$ cat src/rtl/rr_grant_scheduler.sv
// Round-robin grant scheduler: registered owner index and FSM feeding a one-hot grant decoder.
// Optional hold timeout with preemption when RR_SCHED_HOLD_TIMEOUT_EN is defined.
//
// state | meaning
// IDLE  | no owner; arbitrate among requesters starting after the last owner
// GRANT | one client owns the resource until done, abandon or timeout
module rr_grant_scheduler #(
  parameter int REQUESTERS = 4,
  parameter int MAX_HOLD   = 16
) (
  input  logic                                                 clk_i,
  input  logic                                                 rst_n_i,
  input  logic [REQUESTERS-1:0]                                request_i,
  input  logic                                                 done_i,
  output logic [REQUESTERS-1:0]                                grant_o,
  output logic [$clog2((REQUESTERS > 1) ? REQUESTERS : 2)-1:0] grant_idx_o,
  output logic                                                 grant_valid_o,
  output logic                                                 preempt_o
);

  localparam int IDX_W = $clog2((REQUESTERS > 1) ? REQUESTERS : 2);

  if (REQUESTERS < 1 || MAX_HOLD < 1) begin : g_param_check
    $error("rr_grant_scheduler: REQUESTERS and MAX_HOLD must both be >= 1");
  end

  typedef enum logic {IDLE, GRANT} state_t;

  state_t           state_q, state_d;
  logic [IDX_W-1:0] idx_q, idx_d;
  logic [IDX_W-1:0] win_idx;
  logic             win_found;
  logic             owner_req;
  logic             release_w;
  logic             timeout_w;

  // Search only real indices; first hit above the pointer wins, else first hit at/below it.
  always_comb begin
    logic             hit_hi, hit_lo;
    logic [IDX_W-1:0] idx_hi, idx_lo;
    hit_hi = 1'b0;
    hit_lo = 1'b0;
    idx_hi = '0;
    idx_lo = '0;
    for (int i = REQUESTERS - 1; i >= 0; i--) begin
      if (request_i[i]) begin
        if (i > int'(idx_q)) begin
          hit_hi = 1'b1;
          idx_hi = IDX_W'(i);
        end else begin
          hit_lo = 1'b1;
          idx_lo = IDX_W'(i);
        end
      end
    end
    win_found = hit_hi | hit_lo;
    win_idx   = hit_hi ? idx_hi : idx_lo;
  end

  assign grant_valid_o = (state_q == GRANT);
  assign grant_idx_o   = idx_q;

  for (genvar g = 0; g < REQUESTERS; g++) begin : g_dec
    assign grant_o[g] = grant_valid_o && (idx_q == IDX_W'(g));
  end

  assign owner_req = |(request_i & grant_o);
  assign release_w = grant_valid_o && (done_i || !owner_req);

`ifdef RR_SCHED_HOLD_TIMEOUT_EN
  localparam int HOLD_W = (MAX_HOLD > 1) ? $clog2(MAX_HOLD) : 1;

  logic [HOLD_W-1:0] hold_cnt_q;
  logic              preempt_q;

  // A release on the terminal cycle wins over the timeout.
  assign timeout_w = grant_valid_o && !release_w && (hold_cnt_q == HOLD_W'(MAX_HOLD - 1));
  assign preempt_o = preempt_q;

  always_ff @(posedge clk_i) begin
    if (!rst_n_i) begin
      hold_cnt_q <= '0;
      preempt_q  <= 1'b0;
    end else begin
      preempt_q <= timeout_w;
      if (state_q == IDLE) begin
        hold_cnt_q <= '0;
      end else begin
        hold_cnt_q <= hold_cnt_q + 1'b1;
      end
    end
  end
`else
  assign timeout_w = 1'b0;
  assign preempt_o = 1'b0;
`endif

  always_comb begin
    state_d = state_q;
    idx_d   = idx_q;
    unique case (state_q)
      IDLE: begin
        if (win_found) begin
          state_d = GRANT;
          idx_d   = win_idx;
        end
      end
      GRANT: begin
        if (release_w || timeout_w) begin
          state_d = IDLE;
        end
      end
      default: state_d = IDLE;
    endcase
  end

  always_ff @(posedge clk_i) begin
    if (!rst_n_i) begin
      state_q <= IDLE;
      idx_q   <= IDX_W'(REQUESTERS - 1);
    end else begin
      state_q <= state_d;
      idx_q   <= idx_d;
    end
  end

endmodule
$ cat config.mk
export PLATFORM = asap7
export DESIGN_NAME = rr_grant_scheduler
export DESIGN_NICKNAME = d
export VERILOG_FILES = /design/src/rtl/rr_grant_scheduler.sv
export SDC_FILE = /design/constraint.sdc
export NUM_CORES = 1
export LEC_CHECK = 0
export BUFFER_PORTS_ARGS = -buffer_cell BUFx2_ASAP7_75t_R
export CAP_MARGIN = 20
export CORE_AREA = 1 1 5.1 5.3
export CORNER = BC
export CTS_CLUSTER_SIZE = 16
export DETAILED_ROUTE_END_ITERATION = 7
export DIE_AREA = 0 0 6.1 6.3
export GPL_ROUTABILITY_DRIVEN = 0
export PLACE_DENSITY = 0.5
export SYNTH_ARGS = -nofsm -noshare
export SYNTH_HDL_FRONTEND = slang
export SYNTH_SLANG_ARGS = --single-unit
$ cat constraint.sdc
# times in ps, capacitances in fF
create_clock -name clk_i -period 130 [get_ports clk_i]
set_clock_uncertainty 15 [all_clocks]
set_input_delay 0 -clock clk_i [delete_from_list [all_inputs] [get_ports clk_i]]
set_output_delay 0 -clock clk_i [all_outputs]
set_load 5 [all_outputs]
==> out/results.ini, run 1 <==
[status]
status=complete, but fails checks
violations=setup timing

[synth]
synth-xor-area-share_pct=0
synth_seq_area_share_pct=20.6
synthAdderAreaFrac_pct=0
syn_nets=47
synth_compound_area_share_pct=31.6
synth_area_leaders=DFFHQNx1, AND3x1, OA211x2, OR4x1, AO21x1
synth_top_area_cell=DFFHQNx1
synthSimpleGateAreaFrac_pct=31.6
yosys_register_bits=3
synth_top_area_share_pct=20.6
ys_types=19
synth_comb_area_leader=simple AND/OR/NAND/NOR gates
syn_area_per_cell_um2=0.106
ys_warn_count=1
synth_area_um2=4.24
syn_inst=40

[drt]
drt_first_iter_violations=7
vias=457
drc_errors=0
drt_first_pass_iters=3
antenna_left=0
via_per_inst=4.35
drt-total-wl_um=106
wl_per_cell_um=1.01

[timing]
slew_violations=0
hold_ws_ps=1.90
setup_slack_ps=-20.6
min_period_ps=151
post-route-period-util_pct=116
finalHoldViolCount=0
max_slew_margin_pct=90.7
rsz0062_at_grt=true
setup_violations=8
tightest_slew_ps=29.6
max_clock_freq_mhz=6640

[clocking]
clock-sinks=3
clk_pin_slew_worst_paths_ps=7
clock_path_buffers=2
ctsRootBufferMaster=BUFx2
clk_latency_ps=25
cts_tree=done
htreeDepth=1
cts_inserted_buffers=3

[floorplan]
dieArea_um2=38.4
core_area_um2=16.4
ios=15
start_util_pct=25.9
core.rowCount=15
die_h_um=6.30
die_w_um=6.10

[global_routing]
grt_pass1_vias=470
gr-usage-all-layers_pct=3.83
grt_pass1_wl_um=177
grt_start_max_net_pins=8
grt.overflow.total=0

[critical_path]
cp-end-kind=primary output
worstSetupPathType=flip-flop to primary output
cp_max_fo=3
crit_required_ps=115
crit_arrival_ps=136
startpoint_type=flip-flop

[power]
peakVddDrop_uv=4620
p_leak_nw=5.53
cellPowerDensity_nw_per_um2=26400

[placement]
dp_hpwl_um=81.4
numPortBuffers=13
placed_area_um2=6.40
place_ws_ps=-18.4

[finish]
fin_area_um2=8.33
diodes=0
nets=83
drive_gt1_share_pct=65.3
area_growth_syn_to_layout_pct=96.2

[run]
cap_violations=0

[worst_hold_path]
min_path_type=input pin to flip-flop

cell families after synthesis:
family | count (synthesis)
other cells | 1
compound gates | 12
flops | 3
simple gates | 14
buf+inv | 10
registers in the layout, indices dropped and copies added, names as in the netlist:
| register | cells |
|---|---|
| grant_idx_o | 2 |
| grant_valid_o | 1 |
final timing paths:
| check | from | to | slack (ps) | cells past startpoint |
|---|---|---|---|---|
| setup / recovery | grant_idx_o[0] | grant_o[3] | -21 | 5 |
| hold / removal | done_i | grant_valid_o | 2 | 5 |
| setup reg to reg | grant_idx_o[1] | grant_valid_o | -19 | 5 |
| hold reg to reg | grant_valid_o | grant_valid_o | 43 | 2 |
placed cells by master (no fill, tap or decap), drive strengths merged:
cell type   n
NAND3       1
AND3        5
OR4         3
INV         7
AOI211      1
OA21        2
NAND2       2
AO21        3
DFFHQN      3
TIELO       1
AND2        2
AOI21       1
OA211       3
BUF        38
OAI21       2
OR3         1
what timing repair did:
item / in CTS / in global routing
gates resized for setup: 13 / 6
setup buffers: 3 / 2
endpoints found under the hold margin: 3 / 0
pin swaps: 3 / 7
setup endpoints to repair: 9 / 10
hold buffers: 10 / 0
power by group:
part	total (mW)	internal, mW	switching [mW]
Sequential	0.0444	0.0409	0.00350
Combinational	0.116	0.0648	0.0513
Clock	0.0592	0.0401	0.0191
cells in the mapped netlist, drive strengths merged:
cell and instances:
NAND2 2, OA21 2, OR3 1, INV 7
OR4 3, TIELO 1, NAND3 1, BUF 3
AND2 2, OA211 3, AOI211 1, DFFHQN 3
AND3 5, AO21 3, AOI21 1, OAI21 2
critical path: stages, from the launching register on:
cell	delay [ps]
DFFHQNx1	37
BUFx3	17
BUFx6f	13
OR3x1	20
INVx1	6
BUFx3	16
cell type report:
type,instances,area (um2)
fillers,99,8.08
repair buffers,34,3.16
multi-input cells,26,2.68
flip-flops and latches,3,0.889
well taps,30,0.875
inverters,7,0.379
clock buffers,4,0.292
tie cells,1,0.0437
stage by stage:
stage	setup TNS, ps	total power [mW]	utilization [%]	cells
after floorplan	-38.6	0.103	-	40
after global placement	-52.1	0.132	39.0	86
after detailed placement	-51.8	0.131	39.0	86
after CTS	-106	0.212	48.6	103
after global routing	-150	0.228	50.8	105
final	-114	0.220	50.8	105
per-layer routing:
layer | global-route usage, % | wire, um | vias up
M7 | 0 | 0 | -
M6 | 0 | 0 | 0
M5 | 1.31 | 3 | 0
M4 | 4.36 | 16 | 7
M3 | 7.16 | 51 | 24
M2 | 6.23 | 34 | 220
M1 | - | - | 206
(Power assumes the default switching activity.)
==> run 2: changes to the inputs <==
PLACE_DENSITY = default   (was 0.5)
==> run 2 against run 1 <==
- global-route usage is 0.17 points higher
- cell count is 0.95% lower
- maximum frequency is 2.5% lower
- wire length is 2.8% lower
- power is 3.0% lower
- largest cell class unchanged
- via count is 7.4% higher
- the run still ends with setup timing unresolved
- register-to-register slack worse by 5 ps
- sequential power is 2% higher
- core utilization is 1.5 points lower
- flip-flop and latch count stayed put
- critical path depth stayed put
==> out/results.ini, run 2 (synthesis gave the netlist of run 1 again) <==
[status]
status=complete, but fails checks
violations=setup timing

[timing]
max_clock_freq_mhz=6470
slew_violations=0
post-route-period-util_pct=119
setup_slack_ps=-24.5
min_period_ps=154
rsz0062_at_grt=true
hold_ws_ps=0.483
setup_violations=8
finalHoldViolCount=0
max_slew_margin_pct=90.2
tightest_slew_ps=31.3
timing.setup.tns_ps=-131

[drt]
drc_errors=0
drt_first_iter_violations=0
drt_first_pass_iters=1
antenna_left=0
via_per_inst=4.72
vias=491
wl_per_cell_um=0.990
drt-total-wl_um=103

[floorplan]
die_w_um=6.10
ios=15
core.rowCount=15
start_util_pct=25.9
core_area_um2=16.4
die_h_um=6.30
dieArea_um2=38.4

[run]
cap_violations=0

[finish]
nets=82
largest_reg_flops=2
final_cell_mix=BUFx2, BUFx3, AND3x1, BUFx6f, INVx1
final_common_cell=BUFx2
fin_area_um2=8.08
area_growth_syn_to_layout_pct=90.4
drive_gt1_share_pct=64.9
diodes=0

[global_routing]
gr-usage-all-layers_pct=4.00
grt_pass1_vias=499
grt_start_max_net_pins=7
grt_pass1_wl_um=188
grt.overflow.total=0

[critical_path]
cp_max_fo=4
cp-end-kind=flip-flop
worstSetupPathType=flip-flop to flip-flop
startpoint_type=flip-flop
cp_slowest_stage_delay_ps=48
path_cells=BUFx6f -> NAND2x1 -> OA211x2 -> OR4x1 -> AOI21x1
critical_path.slowest_cell=DFFHQNx2
crit_arrival_ps=155
crit_required_ps=130

[placement]
dp_hpwl_um=81.8
placed_area_um2=6.17
place_ws_ps=-23.8
numPortBuffers=13

[clocking]
cts_inserted_buffers=3
ctsRootBufferMaster=BUFx2
clock-sinks=3
cts_tree=done
htreeDepth=1
clk_latency_ps=25
clk_pin_slew_worst_paths_ps=7
clock_path_buffers=2

[worst_hold_path]
min_path_type=input pin to flip-flop

[power]
cellPowerDensity_nw_per_um2=26400
p_leak_nw=5.25
peakVddDrop_uv=4470

[run 2: cell types whose count changed in the layout (fill, tap and decap cells not counted)]
| cell | before | now |
|---|---|---|
| BUFx3 | 9 | 11 |
| BUFx6f | 7 | 5 |
| BUFx4f | 1 | 0 |
| INVx2 | 1 | 2 |
| INVx3 | 2 | 1 |
[run 2: worst max-delay path: cells and delay by family (launching register included)]
| kind | cells | cell delay (ps) |
|---|---|---|
| buffers and inverters | 1 | 17 |
| DFF | 1 | 48 |
| and+or+nand+nor | 2 | 30 |
| AOI/OAI and AO/OA | 2 | 34 |
[run 2: routing by layer]
metal	wire length, um	track usage [%]	share of wire, %	vias up
M4	17	3.44	17	8
M3	45	6.92	44	34
M2	32	7.16	31	245
M7	0	0	0	-
M1	-	-	-	204
M5	7	2.50	6.8	0
M6	0	0	0	0
[run 2: repair_timing]
action / 4_1_cts / 5_1_grt
pin swaps: 6 / 0
endpoints found under the setup margin: 10 / 9
setup buffers: 6 / 1
hold buffers: 6 / 3
endpoints found under the hold margin: 3 / 1
gates resized for setup: 9 / 3
[run 2: through the flow]
stage / std cells / total power [mW] / utilization (%)
detailed placement: 84 / 0.125 / 37.6
floorplan: 40 / 0.103 / -
CTS: 100 / 0.207 / 46.8
global route: 104 / 0.222 / 49.2
finish: 104 / 0.213 / 49.2
global placement: 84 / 0.125 / 37.6
[run 2: layout make-up]
cell class                      instances  area, um2
Tap cell                               30      0.875
Sequential cell                         3      0.889
Fill cell                             102       8.33
Timing Repair Buffer                   33       2.93
Clock buffer                            4      0.292
Tie cell                                1     0.0437
Inverter                                7      0.365
Multi-Input combinational cell         26       2.68
[run 2: final timing paths]
kind,startpoint,to,slack (ps),cells past startpoint
setup / recovery,grant_idx_o[1],grant_valid_o,-24,5
hold / removal,done_i,grant_valid_o,0.5,5
setup reg to reg,grant_idx_o[1],grant_valid_o,-24,5
hold reg to reg,grant_valid_o,grant_valid_o,46,3
[run 2: report_power, final]
part / internal (mW) / switching, mW
combinational: 0.0594 / 0.0492
clock: 0.0401 / 0.0192
sequential: 0.0410 / 0.00422
==> run 3: changes to the inputs <==
clock period = 120 ps   (was 130 ps; I/O delays follow)
==> run 3 against run 2 <==
- count of clock-buffer cells in the layout is the same
- global-route usage shrank 0.19 points
- register-to-register slack lost 3 ps
- cell area grew 7.9%
- setup slack lost 3.9 ps
- core utilization grew 3.9 points
- critical endpoint is now grant_o[2]
- the run still ends with setup timing unresolved
- sequential share of layout area shrank 0.81 points
- via count shrank 0.81%
- critical path type is now flip-flop to primary output
- flip-flop and latch count is the same
- first-iteration DRC count grew 7
- die area is the same
- worst hold slack gained 0.21 ps
==> out/results.ini, run 3 (synthesis gave the netlist of run 1 again) <==
[drt]
wl_per_cell_um=1.02
wl_m2_um=34
wl_m4_um=12
antenna_left=0
via_per_inst=4.51
drt-total-wl_um=110
drt_first_iter_violations=7
wl_m3_um=57
drc_errors=0
vias=487
drt_first_pass_iters=2

[finish]
largest_reg_flops=2
fin_area_um2=8.72
final_cell_mix=BUFx2, BUFx3, BUFx6f
final_common_cell=BUFx2
nets=86
nFillCells=103
drive_gt1_share_pct=66.7
diodes=0
area_growth_syn_to_layout_pct=105

[power]
p_leak_nw=5.85
p_total_uw=244
cellPowerDensity_nw_per_um2=27900
peakVddDrop_uv=6290

[global_routing]
gr-usage-all-layers_pct=3.81
grt_pass1_wl_um=181
grt.overflow.total=0
grt_start_max_net_pins=10
grt_pass1_vias=496

[clocking]
clock_path_buffers=2
clk_pin_slew_worst_paths_ps=7
cts_inserted_buffers=3
clock-sinks=3
htreeDepth=1
cts_tree=done
clk_latency_ps=25
ctsRootBufferMaster=BUFx2

[timing]
rsz0062_at_grt=true
tightest_slew_ps=27.6
min_period_ps=148
max_slew_margin_pct=91.4
slew_violations=0
max_clock_freq_mhz=6740
hold_ws_ps=0.696
finalHoldViolCount=0
setup_slack_ps=-28.4
post-route-period-util_pct=124
setup_violations=10

[placement]
numPortBuffers=13
dp_hpwl_um=77.2
placed_area_um2=6.50

[critical_path]
r2r-start=grant_idx_o[1]
cp_max_fo=9
worstSetupPathType=flip-flop to primary output
crit_required_ps=105
r2r_end=grant_valid_o
crit_path_end=grant_o[2]
regToRegSetupSlack_ps=-28
crit_arrival_ps=133
startpoint=grant_idx_o[1]
cp-end-kind=primary output
reg2reg_depth=5
startpoint_type=flip-flop

[floorplan]
core_area_um2=16.4
core.rowCount=15
die_w_um=6.10
die_h_um=6.30
start_util_pct=25.9
ios=15
dieArea_um2=38.4

[status]
violations=setup timing
status=complete, but fails checks

[run]
cap_violations=0

[worst_hold_path]
min_path_type=input pin to flip-flop

run 3: cell types whose count changed in the layout (fill, tap and decap cells not counted), sizes merged:
cell  before  now
BUF       37   41
run 3: power breakdown:
part           switching [mW]  internal (mW)
registers             0.00344         0.0445
clock network          0.0199         0.0434
logic                  0.0585         0.0739
total                  0.0819          0.162
run 3: per-stage QoR:
stage	worst slack [ps]	setup TNS [ps]	cells	util (%)
global route	-33.2	-253	108	53.2
global placement	-29.4	-104	87	39.6
floorplan	-27.4	-70.8	40	-
finish	-28.4	-217	108	53.2
CTS	-28.7	-199	105	50.2
detailed placement	-29.5	-106	87	39.6
run 3: worst min path at each step:
stage	start	to	slack (ps)	cells after the start
3_5_place_dp	rst_n_i	grant_idx_o[1]	-4	2
2_1_floorplan	rst_n_i	grant_idx_o[1]	-20	1
4_1_cts	done_i	grant_valid_o	0.3	5
6_report	done_i	grant_valid_o	0.7	5
5_1_grt	done_i	grant_valid_o	1	5
3_3_place_gp	rst_n_i	grant_idx_o[1]	-4	2
run 3: layout make-up:
type                            count  area, um2  area share (%)
Inverter                            7      0.423            4.85
Clock buffer                        4      0.292            3.34
Sequential cell                     3      0.889            10.2
Tap cell                           30      0.875            10.0
Timing Repair Buffer               37       3.51            40.3
Tie cell                            1     0.0437           0.502
Multi-Input combinational cell     26       2.68            30.8
run 3: what timing repair did:
item,in CTS,in global routing
setup buffers,4,3
hold endpoints to repair,3,0
gates resized for setup,14,7
pin swaps,1,1
hold buffers,10,0
setup endpoints to repair,10,10
run 3: critical path: stages, from the launching register on:
cell      delay, ps
DFFHQNx1         36
BUFx6f           18
INVx4             8
BUFx6f           12
AND3x1           16
BUFx3            17
run 3: per-layer routing:
metal / GRT usage (%) / vias to the layer above / share of wire (%)
M1: - / 212 / -
M2: 6.44 / 245 / 31
M3: 6.92 / 22 / 52
M4: 2.87 / 8 / 11
M5: 2.72 / 0 / 4.5
M6: 0 / 0 / 0
M7: 0 / - / 0
